$ cat config.mk
export PLATFORM = asap7
export DESIGN_NAME = fix_msg_composer
export DESIGN_NICKNAME = d
export VERILOG_FILES = /design/src/rtl/fix_pkg.sv /design/src/rtl/fix_dec3.sv /design/src/rtl/fix_msg_composer.sv
export SDC_FILE = /design/constraint.sdc
export NUM_CORES = 1
export LEC_CHECK = 0
export BUFFER_PORTS_ARGS = -buffer_cell BUFx2_ASAP7_75t_R
export CORE_MARGIN = 1.5
export CORE_UTILIZATION = 40
export CORNER = BC
export CTS_CLUSTER_SIZE = 30
export DETAILED_ROUTE_END_ITERATION = 8
export GPL_TIMING_DRIVEN = 0
export HOLD_SLACK_MARGIN = 10.0
export PLACE_DENSITY_LB_ADDON = 0.12
export SETUP_SLACK_MARGIN = 10.0
export SYNTH_ARGS = -nofsm -noshare
export SYNTH_HDL_FRONTEND = slang
export SYNTH_SLANG_ARGS = --single-unit
$ cat constraint.sdc
# times in ps, capacitances in fF
create_clock -name clk -period 670 [get_ports clk]
set_input_delay 134 -clock clk [delete_from_list [all_inputs] [get_ports clk]]
set_output_delay 134 -clock clk [all_outputs]
set_load 10 [all_outputs]
$ cat src/rtl/fix_pkg.sv
// rtl/fix_pkg.sv - FIX 4.2 message codes, tags and length constants shared by the composer
package fix_pkg;
   localparam logic [3:0] MSG_LOGON      = 4'h1;
   localparam logic [3:0] MSG_LOGOUT     = 4'h2;
   localparam logic [3:0] MSG_HEARTBEAT  = 4'h3;
   localparam logic [3:0] MSG_RESEND_REQ = 4'h4;

   localparam logic [7:0] SOH           = 8'h01;
   localparam logic [7:0] BODY_OVERHEAD = 8'd33;
   localparam logic [7:0] LOGON_EXTRA   = 8'd12;
   localparam logic [7:0] RESEND_EXTRA  = 8'd16;
   localparam logic [7:0] HDR_LEN       = 8'd16;  // "8=FIX.4.2|9=LLL|"
   localparam logic [7:0] TRAILER_LAST  = 8'd6;   // final SOH within "10=CCC|"

   localparam logic [71:0] TAG_BEGIN     = "8=FIX.4.2";
   localparam logic [15:0] TAG_BODYLEN   = "9=";
   localparam logic [23:0] TAG_MSG_TYPE  = "35=";
   localparam logic [23:0] TAG_SENDER    = "49=";
   localparam logic [23:0] TAG_TARGET    = "56=";
   localparam logic [23:0] TAG_SEQ       = "34=";
   localparam logic [15:0] TAG_BEGIN_SEQ = "7=";
   localparam logic [23:0] TAG_CHECKSUM  = "10=";
   localparam logic [95:0] LOGON_FIELDS  = {"98=0", SOH, "108=30", SOH};
   localparam logic [39:0] RESEND_TAIL   = {"16=0", SOH};

   typedef enum logic [1:0] {IDLE, CALC, EMIT, TRAIL} comp_state_t;

   function automatic logic is_msg_type(input logic [3:0] t);
      return (t == MSG_LOGON) || (t == MSG_LOGOUT) || (t == MSG_HEARTBEAT) || (t == MSG_RESEND_REQ);
   endfunction

   function automatic logic [7:0] type_char(input logic [3:0] t);
      case (t)
         MSG_LOGON:      return 8'h41;
         MSG_LOGOUT:     return 8'h35;
         MSG_RESEND_REQ: return 8'h32;
         default:        return 8'h30;
      endcase
   endfunction

   function automatic logic [7:0] extra_len(input logic [3:0] t);
      case (t)
         MSG_LOGON:      return LOGON_EXTRA;
         MSG_RESEND_REQ: return RESEND_EXTRA;
         default:        return 8'd0;
      endcase
   endfunction

   // Byte i of a left-aligned 16-byte string.
   function automatic logic [7:0] pick_byte(input logic [127:0] v, input logic [7:0] i);
      return 8'((v << {i, 3'b000}) >> 120);
   endfunction

   function automatic logic [7:0] bcd_char(input logic [31:0] v, input logic [7:0] k);
      return 8'h30 + 8'((v << {k, 2'b00}) >> 28);
   endfunction
endpackage

$ cat src/rtl/fix_dec3.sv
// rtl/fix_dec3.sv - 8-bit binary to three zero-padded ASCII decimal digits
module fix_dec3 (
   input  logic [7:0]  bin,
   output logic [23:0] ascii
);
   logic [7:0] hund, tens, ones;

   always_comb begin
      hund  = bin / 8'd100;
      tens  = (bin / 8'd10) % 8'd10;
      ones  = bin % 8'd10;
      ascii = {8'h30 + hund, 8'h30 + tens, 8'h30 + ones};
   end
endmodule

$ cat src/rtl/fix_msg_composer.sv
// rtl/fix_msg_composer.sv - serialises FIX 4.2 session messages byte-by-byte to the TOE
module fix_msg_composer
   import fix_pkg::*;
#(
   parameter int          NUM_HOST    = 4,
   parameter int          VALUE_WIDTH = 64,
   parameter int          SIZE        = 4,
   parameter logic [63:0] SENDER_ID   = "FIXENG01"
) (
   input  logic                   clk,
   input  logic                   rst,
   input  logic                   initiate_msg_i,
   input  logic [3:0]             create_message_i,
   input  logic [NUM_HOST-1:0]    host_i,
   input  logic [VALUE_WIDTH-1:0] targetCompId_i,
   input  logic [SIZE-1:0]        s_v_targetCompId_i,
   input  logic [31:0]            seq_bcd_i,
   input  logic [31:0]            begin_seq_bcd_i,
   input  logic                   tx_ready_i,
   output logic [7:0]             tx_data_o,
   output logic                   tx_valid_o,
   output logic                   tx_sop_o,
   output logic                   tx_eop_o,
   output logic [NUM_HOST-1:0]    tx_host_o,
   output logic                   busy_o,
   output logic                   seq_incr_o,
   output logic                   error_o
);
   comp_state_t            state;
   logic [3:0]             type_q;
   logic [NUM_HOST-1:0]    host_q;
   logic [VALUE_WIDTH-1:0] target_q;
   logic [SIZE-1:0]        n_q;
   logic [31:0]            seq_q, begin_q;
   logic [7:0]             body_len, cks, pos;
   logic [23:0]            len_ascii, cks_ascii;
   logic [7:0]             np, nb, n8, q, r, s, t;
   logic                   legal;

   fix_dec3 u_dec_len (.bin(body_len), .ascii(len_ascii));
   fix_dec3 u_dec_cks (.bin(cks),      .ascii(cks_ascii));

   assign legal = is_msg_type(create_message_i) && (s_v_targetCompId_i != '0)
                  && (32'(s_v_targetCompId_i) <= VALUE_WIDTH / 8);

   // Next byte to present, chosen by its offset within each field; q/r/s/t rebase np per region.
   always_comb begin
      np = pos + 8'd1;
      n8 = 8'(n_q);
      q  = np - HDR_LEN;
      r  = q - 8'd21 - n8;
      s  = r - 8'd12;
      t  = np - HDR_LEN - body_len;
      nb = SOH;
      if (np < HDR_LEN)          nb = pick_byte({TAG_BEGIN, SOH, TAG_BODYLEN, len_ascii, SOH}, np);
      else if (q < 8'd5)         nb = pick_byte({TAG_MSG_TYPE, type_char(type_q), SOH, 88'd0}, q);
      else if (q < 8'd8)         nb = pick_byte({TAG_SENDER, 104'd0}, q - 8'd5);
      else if (q < 8'd16)        nb = pick_byte({SENDER_ID, 64'd0}, q - 8'd8);
      else if (q == 8'd16)       nb = SOH;
      else if (q < 8'd20)        nb = pick_byte({TAG_TARGET, 104'd0}, q - 8'd17);
      else if (q < 8'd20 + n8)   nb = pick_byte(128'(target_q) << (128 - VALUE_WIDTH), q - 8'd20);
      else if (q == 8'd20 + n8)  nb = SOH;
      else if (r < 8'd3)         nb = pick_byte({TAG_SEQ, 104'd0}, r);
      else if (r < 8'd11)        nb = bcd_char(seq_q, r - 8'd3);
      else if (r == 8'd11)       nb = SOH;
      else if (np < HDR_LEN + body_len) begin
         if (type_q == MSG_LOGON) nb = pick_byte({LOGON_FIELDS, 32'd0}, s);
         else if (s < 8'd2)       nb = pick_byte({TAG_BEGIN_SEQ, 112'd0}, s);
         else if (s < 8'd10)      nb = bcd_char(begin_q, s - 8'd2);
         else if (s == 8'd10)     nb = SOH;
         else                     nb = pick_byte({RESEND_TAIL, 88'd0}, s - 8'd11);
      end
      else if (t < 8'd3)         nb = pick_byte({TAG_CHECKSUM, 104'd0}, t);
      else if (t < 8'd6)         nb = pick_byte({cks_ascii, 104'd0}, t - 8'd3);
   end

   always_ff @(posedge clk) begin
      if (rst) begin
         state      <= IDLE;
         type_q     <= '0;
         host_q     <= '0;
         target_q   <= '0;
         n_q        <= '0;
         seq_q      <= '0;
         begin_q    <= '0;
         body_len   <= '0;
         cks        <= '0;
         pos        <= '0;
         tx_data_o  <= '0;
         tx_valid_o <= 1'b0;
         tx_sop_o   <= 1'b0;
         tx_eop_o   <= 1'b0;
         tx_host_o  <= '0;
         busy_o     <= 1'b0;
         seq_incr_o <= 1'b0;
         error_o    <= 1'b0;
      end else begin
         seq_incr_o <= 1'b0;
         error_o    <= initiate_msg_i && ((state != IDLE) || !legal);
         case (state)
            IDLE: if (initiate_msg_i && legal) begin
               type_q   <= create_message_i;
               host_q   <= host_i;
               target_q <= targetCompId_i;
               n_q      <= s_v_targetCompId_i;
               seq_q    <= seq_bcd_i;
               begin_q  <= begin_seq_bcd_i;
               busy_o   <= 1'b1;
               state    <= CALC;
            end
            CALC: begin
               body_len   <= BODY_OVERHEAD + n8 + extra_len(type_q);
               cks        <= '0;
               pos        <= '0;
               tx_data_o  <= TAG_BEGIN[71:64];
               tx_valid_o <= 1'b1;
               tx_sop_o   <= 1'b1;
               tx_eop_o   <= 1'b0;
               tx_host_o  <= host_q;
               state      <= EMIT;
            end
            default: if (tx_ready_i) begin
               if (tx_eop_o) begin
                  tx_data_o  <= '0;
                  tx_valid_o <= 1'b0;
                  tx_eop_o   <= 1'b0;
                  busy_o     <= 1'b0;
                  seq_incr_o <= 1'b1;
                  state      <= IDLE;
               end else begin
                  pos       <= np;
                  tx_data_o <= nb;
                  tx_sop_o  <= 1'b0;
                  tx_eop_o  <= (np == HDR_LEN + body_len + TRAILER_LAST);
                  if (state == EMIT) begin
                     cks <= cks + tx_data_o;
                     if (np == HDR_LEN + body_len) state <= TRAIL;
                  end
               end
            end
         endcase
      end
   end
endmodule

==> qor.tcl, run 1 <==
set qor(finClkSkew_ps) 10.09
set qor(postRouteWirelength_mm) 5.567
set qor(final_core_util_pct) 46.11
set qor(status) {finished clean}
set qor(report.final.setup_viol) 0
set qor(number_of_instances_in_the_synthesized_netlist) 1537
set qor(hp-class) {reg2reg}
set qor(maximum_number_of_pins_on_one_net_before_global_route_repair) 17
set qor(m2_length_mm) 2.145
set qor(crit_required_ps) 727
set qor(cp-start-kind) {register}
set qor(final.period_utilization_pct) 86.21
set qor(postCtsResizedCells) 0
set qor(h-tree-depth) 4
set qor(max-cap-violations) 0
set qor(placement_rows) 79
set qor(setup_tns_ps) 0
set qor(power.share.clock_pct) 27.8
set qor(max_slew.worst_pin.slew_ps) 81.71
set qor(cts_bufs_inserted) 17
set qor(syn-cell-area_um2) 187.6
set qor(ant_nets) 0
set qor(sequential_cell_area_um2) 53.36
set qor(dr.pass1.iters) 4
set qor(clock_tree.root_cell) {BUFx8}
set qor(cts_hold_repair.buffers) 0
set qor(drt_drc_violations_left) 0
set qor(cp.arrival_ps) 635
set qor(routed_vias_inst) 8.294
set qor(finalMaxSlewViolations) 0
set qor(post-synth-top-area-fraction_pct) 28.45
set qor(m3WireLength_mm) 2.755
set qor(diodes) 0
set qor(yosysSeqAreaShare_pct) 28.45
set qor(clock_sink_count) 183
set qor(switching_share_pct) 35.80
set qor(worstPathMaxFanout) 10
set qor(psw_mw) 0.6591
set qor(post_drt_wl_per_cell_um) 2.950
set qor(fillers) 2517
set qor(i_o_pins) 162
set qor(yosys_warnings) 1
set qor(place_hpwl_mm) 4.325
set qor(ys.flop_type) {DFFHQNx1}
set qor(bufs_on_longest_clock_path) 2
set qor(global_route_wire_length_before_repair_mm) 8.150
set qor(post_route_cells_drive_above_1_share_pct) 44.65
set qor(core_area_um2) 460.7
set qor(min_period_ps) 577.6
set qor(category_of_the_critical_setup_timing_path) {reg2reg}
set qor(grt_pass1_vias) 13850
set qor(vdd_ir_drop_max_uv) 3968
set qor(fin_nets) 1871
set qor(synthTopCellsByArea) {DFFHQNx1, OA211x2, NAND2x1}
set qor(gp_congestion) 0.5890
set qor(power.combinational.fraction_pct) 44.6
set qor(clk_transition_reported_paths_ps) 12
set qor(flow.area_growth_from_synthesis_pct) 13.26
set qor(synthMostInstantiatedCell) {NAND2x1}
set qor(wl_m4_um) 465
set qor(initialDrtViolationCount) 424
set qor(pwr-share-seq_pct) 27.5
set qor(total_overflow_reported_by_the_global_router) 0
set qor(postSynth.asyncResetShare_pct) 0
set qor(die_w_um) 24.66
set qor(initial_core_util_pct) 40.72
set qor(io_buffer_count) 160
set qor(area_occupied_by_multi_input_gates_um2) 119.3
set qor(track_usage_pct) 10.74
set qor(worst_slew_margin_rel_pct) 74.46
set qor(fmaxAchievable_ghz) 1.731
set qor(cts_tree) {built}
set qor(worstSkewPairLatency_ps) 68
set qor(netlist_top_cells_count) {NAND2x1, OA211x2, DFFHQNx1}
set qor(power.internal_mw) 1.182
set qor(fp.dieArea_um2) 607.9
set qor(post-synth-top-area-cell) {DFFHQNx1}
set qor(synth_area_per_cell_um2) 0.1220
set qor(total_leakage_power_nw) 151.8
set qor(die_h_um) 24.66
set qor(power_density_over_the_cells_nw_per_um2) 8666
set qor(synth_cell_types) 45
set qor(vias) 15650
set qor(cts.repair_timing.setup_buffer_count) 0
set qor(crit_path_end_kind) {register}
set qor(post_syn_nets) 1692
set qor(setup_repair_after_global_routing_missed_its_margin) {no}
set qor(synth_seq_cells) 183
set qor(final-hold-violation-count) 0
[worst max-delay path, stage by stage (launching register included)]
cell and delay (ps):
DFFHQNx1 41, BUFx3 25, BUFx2 32, BUFx2 30, BUFx2 28, BUFx2 32
AND3x1 23, INVx1 8, FAx1 38, FAx1 25, XNOR2x2 26, XNOR2x2 22
AND3x1 20, OR2x2 15, BUFx2 23, XNOR2x2 37, OA211x2 32, OA21x2 15
AO32x1 23, OA211x2 22, OA222x2 23, OA211x2 22
[flip-flops by register name, indices dropped and copies added, names as in the netlist, 2 cells and up]
signal,flops
body_len,7
host_q,4
target_q,64
tx_host_o,4
type_q,4
cks,8
seq_q,32
state,2
begin_q,32
n_q,4
pos,8
tx_data_o,8
[cell usage in the layout, fill, tap and decap left out, types with 11 or more instances in the layout]
master    count
AO221x1      15
AO32x1       22
OAI22x1      12
FAx1         11
OR4x1        12
BUFx2       288
AND3x1       50
BUFx16f      16
OA211x2     200
NOR2x1       23
OR2x2        26
INVx1       113
AND2x2       62
OA22x2       20
AND4x1       28
NAND2x1     203
OR3x1        63
DFFHQNx1    183
AO21x1      132
OA222x2      11
XNOR2x2      47
AOI21x1      26
XOR2x2       19
OAI21x1      25
OA21x2       51
[power by group through the flow]
stage / registers (mW) / logic (mW) / clock network [mW]
after floorplan: 0.516 / 0.694 / 0
after global placement: 0.520 / 0.813 / 0
after detailed placement: 0.520 / 0.816 / 0
after CTS: 0.507 / 0.818 / 0.517
after global routing: 0.508 / 0.853 / 0.531
final: 0.507 / 0.822 / 0.513
[layout make-up]
type	count	share of cell area [%]
multi-input cells	1108	56.13
clock inverters	6	0.6108
flip-flops and latches	183	25.12
plain buffers	133	4.715
repair buffers	160	5.490
clock buffers	26	3.438
well taps	158	2.169
inverters	113	2.326
[final timing paths]
kind          start      endpoint  slack [ps]  cells past startpoint
max          pos[0]  tx_data_o[0]          92                     21
min          busy_o        busy_o          36                      1
max reg2reg  pos[0]  tx_data_o[0]          92                     21
min reg2reg  busy_o        busy_o          36                      1
[metrics by stage]
step                      worst slack, ps  power (mW)  hold WS, ps  cells  cell area [um^2]
after floorplan                     145.6       1.210        35.20   1537             187.6
after global placement              99.81       1.333        36.24   1855             203.9
after detailed placement            96.50       1.336        36.37   1855             203.9
after CTS                           90.37       1.842        36.62   1887             212.5
after global routing                74.71       1.892        38.52   1887             212.5
final                               92.38       1.841        36.26   1887             212.5
[metal layers]
metal  up-vias  track usage [%]  share of wire [%]
M5           0            3.142                3.6
M3         949            21.92                 49
M6           0                0                  0
M1        5852                -                  -
M7           -                0                  0
M4         154            3.369                8.4
M2        8695            23.85                 39
[kinds of logic after synthesis]
logic type | count (synthesis) | synth area share, %
AO/OA/AOI/OAI | 541 | 32.97
XOR/XNOR | 68 | 5.829
adder cells (fa/ha/maj) | 12 | 1.267
buffers and inverters | 246 | 7.975
flip-flops | 183 | 28.45
AND/OR/NAND/NOR | 487 | 23.51
No activity file was read; power rests on OpenSTA's default activity.
==> inputs of run 2 (changes only) <==
--- a/config.mk
+++ b/config.mk
@@ -5,6 +5,7 @@
 export SDC_FILE = /design/constraint.sdc
 export NUM_CORES = 1
 export LEC_CHECK = 0
+export ABC_AREA = 1
 export BUFFER_PORTS_ARGS = -buffer_cell BUFx2_ASAP7_75t_R
 export CORE_MARGIN = 1.5
 export CORE_UTILIZATION = 40
@@ -13,7 +14,7 @@
 export DETAILED_ROUTE_END_ITERATION = 8
 export GPL_TIMING_DRIVEN = 0
 export HOLD_SLACK_MARGIN = 10.0
-export PLACE_DENSITY_LB_ADDON = 0.12
+export PLACE_DENSITY = 0.66
 export SETUP_SLACK_MARGIN = 10.0
 export SYNTH_ARGS = -nofsm -noshare
 export SYNTH_HDL_FRONTEND = slang
==> run 2 against run 1 <==
Against the previous run:
- cell count is 1.6% higher
- utilization hardly changed
- critical endpoint is now tx_data_o[1]
- largest cell class unchanged
- clock skew is 16 ps higher
- highest routed layer unchanged
==> qor.tcl, run 2 <==
set qor(largest_register_ffs) 64
set qor(clock_sink_count) 183
set qor(crit_required_ps) 712
set qor(register_ranked_first_by_flip_flop_count) {target_q}
set qor(flow.area_growth_from_synthesis_pct) 13.61
set qor(report.final.setup_viol) 0
set qor(psw_mw) 0.6997
set qor(maximum_number_of_pins_on_one_net_before_global_route_repair) 17
set qor(gp_congestion) 0.6185
set qor(most_common_cell_after_layout_fill_and_taps_aside) {OA21x2}
set qor(category_of_the_critical_setup_timing_path) {reg2reg}
set qor(h-tree-depth) 4
set qor(synth_cell_types) 39
set qor(cts_tree) {built}
set qor(vdd_ir_drop_max_uv) 2638
set qor(post_drt_wl_per_cell_um) 2.523
set qor(fin_nets) 1904
set qor(ys.flop_type) {DFFHQNx1}
set qor(netlist_top_cells_count) {OA21x2, INVx1, DFFHQNx1}
set qor(postSynth.asyncResetShare_pct) 0
set qor(timing.hold.ws_ps) 35.09
set qor(mostFrequentLayoutCells) {OA21x2, INVx1, BUFx2}
set qor(critical_path.n_buffers_inverters) 5
set qor(vias) 14550
set qor(post_route_cells_drive_above_1_share_pct) 40.37
set qor(postCtsResizedCells) 0
set qor(yosys_warnings) 1
set qor(max_slew.worst_pin.slew_ps) 82.96
set qor(worst_slew_margin_rel_pct) 74.08
set qor(crit_slowest_cell) {FAx1}
set qor(cp.arrival_ps) 661
set qor(global_route_wire_length_before_repair_mm) 7.238
set qor(hp-class) {reg2reg}
set qor(worst_path_largest_cell_delay_ps) 58
set qor(max-cap-violations) 0
set qor(yosysSeqAreaShare_pct) 29.37
set qor(total_leakage_power_nw) 145.4
set qor(number_of_instances_in_the_synthesized_netlist) 1567
set qor(synth_area_per_cell_um2) 0.1159
set qor(power.combinational.fraction_pct) 44.0
set qor(finalMaxSlewViolations) 0
set qor(clk_transition_reported_paths_ps) 14
set qor(total_overflow_reported_by_the_global_router) 0
set qor(post_syn_nets) 1722
set qor(placement_rows) 78
set qor(finClkSkew_ps) 26.54
set qor(synth_seq_cells) 183
set qor(switching_share_pct) 38.66
set qor(io_buffer_count) 161
set qor(place_hpwl_mm) 3.892
set qor(crit_path_end_kind) {register}
set qor(worstPathMaxFanout) 9
set qor(core_area_um2) 448.1
set qor(min_period_ps) 618.8
set qor(cp-start-kind) {register}
set qor(clock_tree.root_cell) {BUFx8}
set qor(drt_drc_violations_left) 0
set qor(diodes) 0
set qor(fp.dieArea_um2) 591.1
set qor(final-hold-violation-count) 0
set qor(setup_tns_ps) 0
set qor(fmaxAchievable_ghz) 1.616
set qor(initial_core_util_pct) 40.55
set qor(fillers) 2352
set qor(status) {finished clean}
set qor(final.period_utilization_pct) 92.36
set qor(setup_repair_after_global_routing_missed_its_margin) {no}
set qor(routed_vias_inst) 7.588
set qor(power_density_over_the_cells_nw_per_um2) 8768
set qor(dr.pass1.iters) 4
set qor(cts_bufs_inserted) 17
set qor(path_delay_family) {simple AND/OR/NAND/NOR gates}
set qor(track_usage_pct) 9.736
set qor(postRouteWirelength_mm) 4.836
set qor(post-synth-top-area-fraction_pct) 29.37
set qor(post-synth-top-area-cell) {DFFHQNx1}
set qor(die_h_um) 24.31
set qor(die_w_um) 24.31
set qor(bufs_on_longest_clock_path) 2
set qor(power.internal_mw) 1.110
set qor(syn-cell-area_um2) 181.7
set qor(i_o_pins) 162
set qor(initialDrtViolationCount) 326
set qor(grt_pass1_vias) 13030
set qor(power.share.clock_pct) 28.0
set qor(ant_nets) 0
set qor(pwr-share-seq_pct) 28.0
set qor(synthTopCellsByArea) {DFFHQNx1, OA21x2, NAND2x1}
set qor(largest_registers) {target_q (64), begin_q (32), seq_q (32)}
set qor(worstSkewPairLatency_ps) 78
set qor(synthMostInstantiatedCell) {OA21x2}
set qor(critPathMostFrequentCell) {AOI21x1}
==> run 2: cell types whose count changed after synthesis, moves of 23 or more <==
cell / previous run / this run
XNOR2x2: 47 / 9
BUFx2: 127 / 79
AO21x1: 132 / 70
NOR2x1: 23 / 87
AOI21x1: 26 / 55
OAI21x1: 25 / 60
OA211x2: 200 / 54
OA21x2: 51 / 247
AO22x1: 5 / 34
OR3x1: 63 / 4
INVx1: 113 / 243
AND4x1: 28 / 5
NAND2x1: 203 / 159
==> run 2: per-stage QoR <==
stage | std cells | cell area (um^2) | power [mW] | setup WS (ps) | utilization, %
after floorplan | 1567 | 181.7 | 1.183 | 117.5 | -
after global placement | 1884 | 198.0 | 1.301 | 54.36 | 44.18
after detailed placement | 1884 | 198.0 | 1.304 | 48.63 | 44.18
after CTS | 1915 | 206.2 | 1.799 | 40.11 | 46.01
after global routing | 1917 | 206.4 | 1.857 | 25.32 | 46.07
final | 1917 | 206.4 | 1.810 | 51.16 | 46.07
==> run 2: path summary, 6_finish.rpt <==
| check | startpoint | endpoint | slack [ps] | cells after the start |
|---|---|---|---|---|
| worst max register to register | pos[0] | tx_data_o[1] | 51 | 25 |
| worst min register to register | host_q[3] | tx_host_o[3] | 35 | 2 |
| worst max-delay path | pos[0] | tx_data_o[1] | 51 | 25 |
| worst min-delay path | host_q[3] | tx_host_o[3] | 35 | 2 |
==> run 2: repair_timing <==
item / 4_1_cts / 5_1_grt
hold buffers: 0 / 0
endpoints found under the setup margin: 0 / 6
setup buffers: 0 / 2
==> run 2: cell families (layout without fill, tap and decap cells) <==
family | Yosys count | after routing | share of synthesized area (%)
buffers and inverters | 336 | 530 | 9.662
xor gates and xnor gates | 42 | 42 | 3.708
DFF | 183 | 183 | 29.37
AOI/OAI and AO/OA | 561 | 561 | 33.62
adders and majority gates | 14 | 14 | 1.453
and+or+nand+nor | 431 | 431 | 22.19
==> run 2: tightest hold or removal path: stages (launching register included) <==
cell      delay [ps]
DFFHQNx1          35
INVx1              7
AO22x1            14
==> run 2: final cells by class <==
cell class	instances	area (um^2)	share of cell area, %
tap	156	4.549	2.204
multi-input combinational	1048	110.8	53.66
sequential	183	53.36	25.85
buffer	85	6.459	3.129
inverter	251	11.10	5.375
timing repair buffer	163	11.97	5.799
clock inverter	8	1.210	0.5863
clock buffer	23	6.998	3.391
==> run 2: power by group through the flow <==
stage	clock (mW)	sequential [mW]	combinational (mW)
final	0.507	0.507	0.796
after global routing	0.520	0.509	0.828
after CTS	0.505	0.508	0.786
after detailed placement	0	0.520	0.784
after global placement	0	0.520	0.780
after floorplan	0	0.516	0.668
==> run 2: layer usage <==
layer / routed length (um) / up-vias / track usage (%)
M1: - / 5596 / -
M6: 0 / 0 / 0
M7: 0 / - / 0
M2: 1897 / 7920 / 22.61
M3: 2291 / 903 / 19.34
M4: 522 / 128 / 3.341
M5: 125 / 0 / 2.160
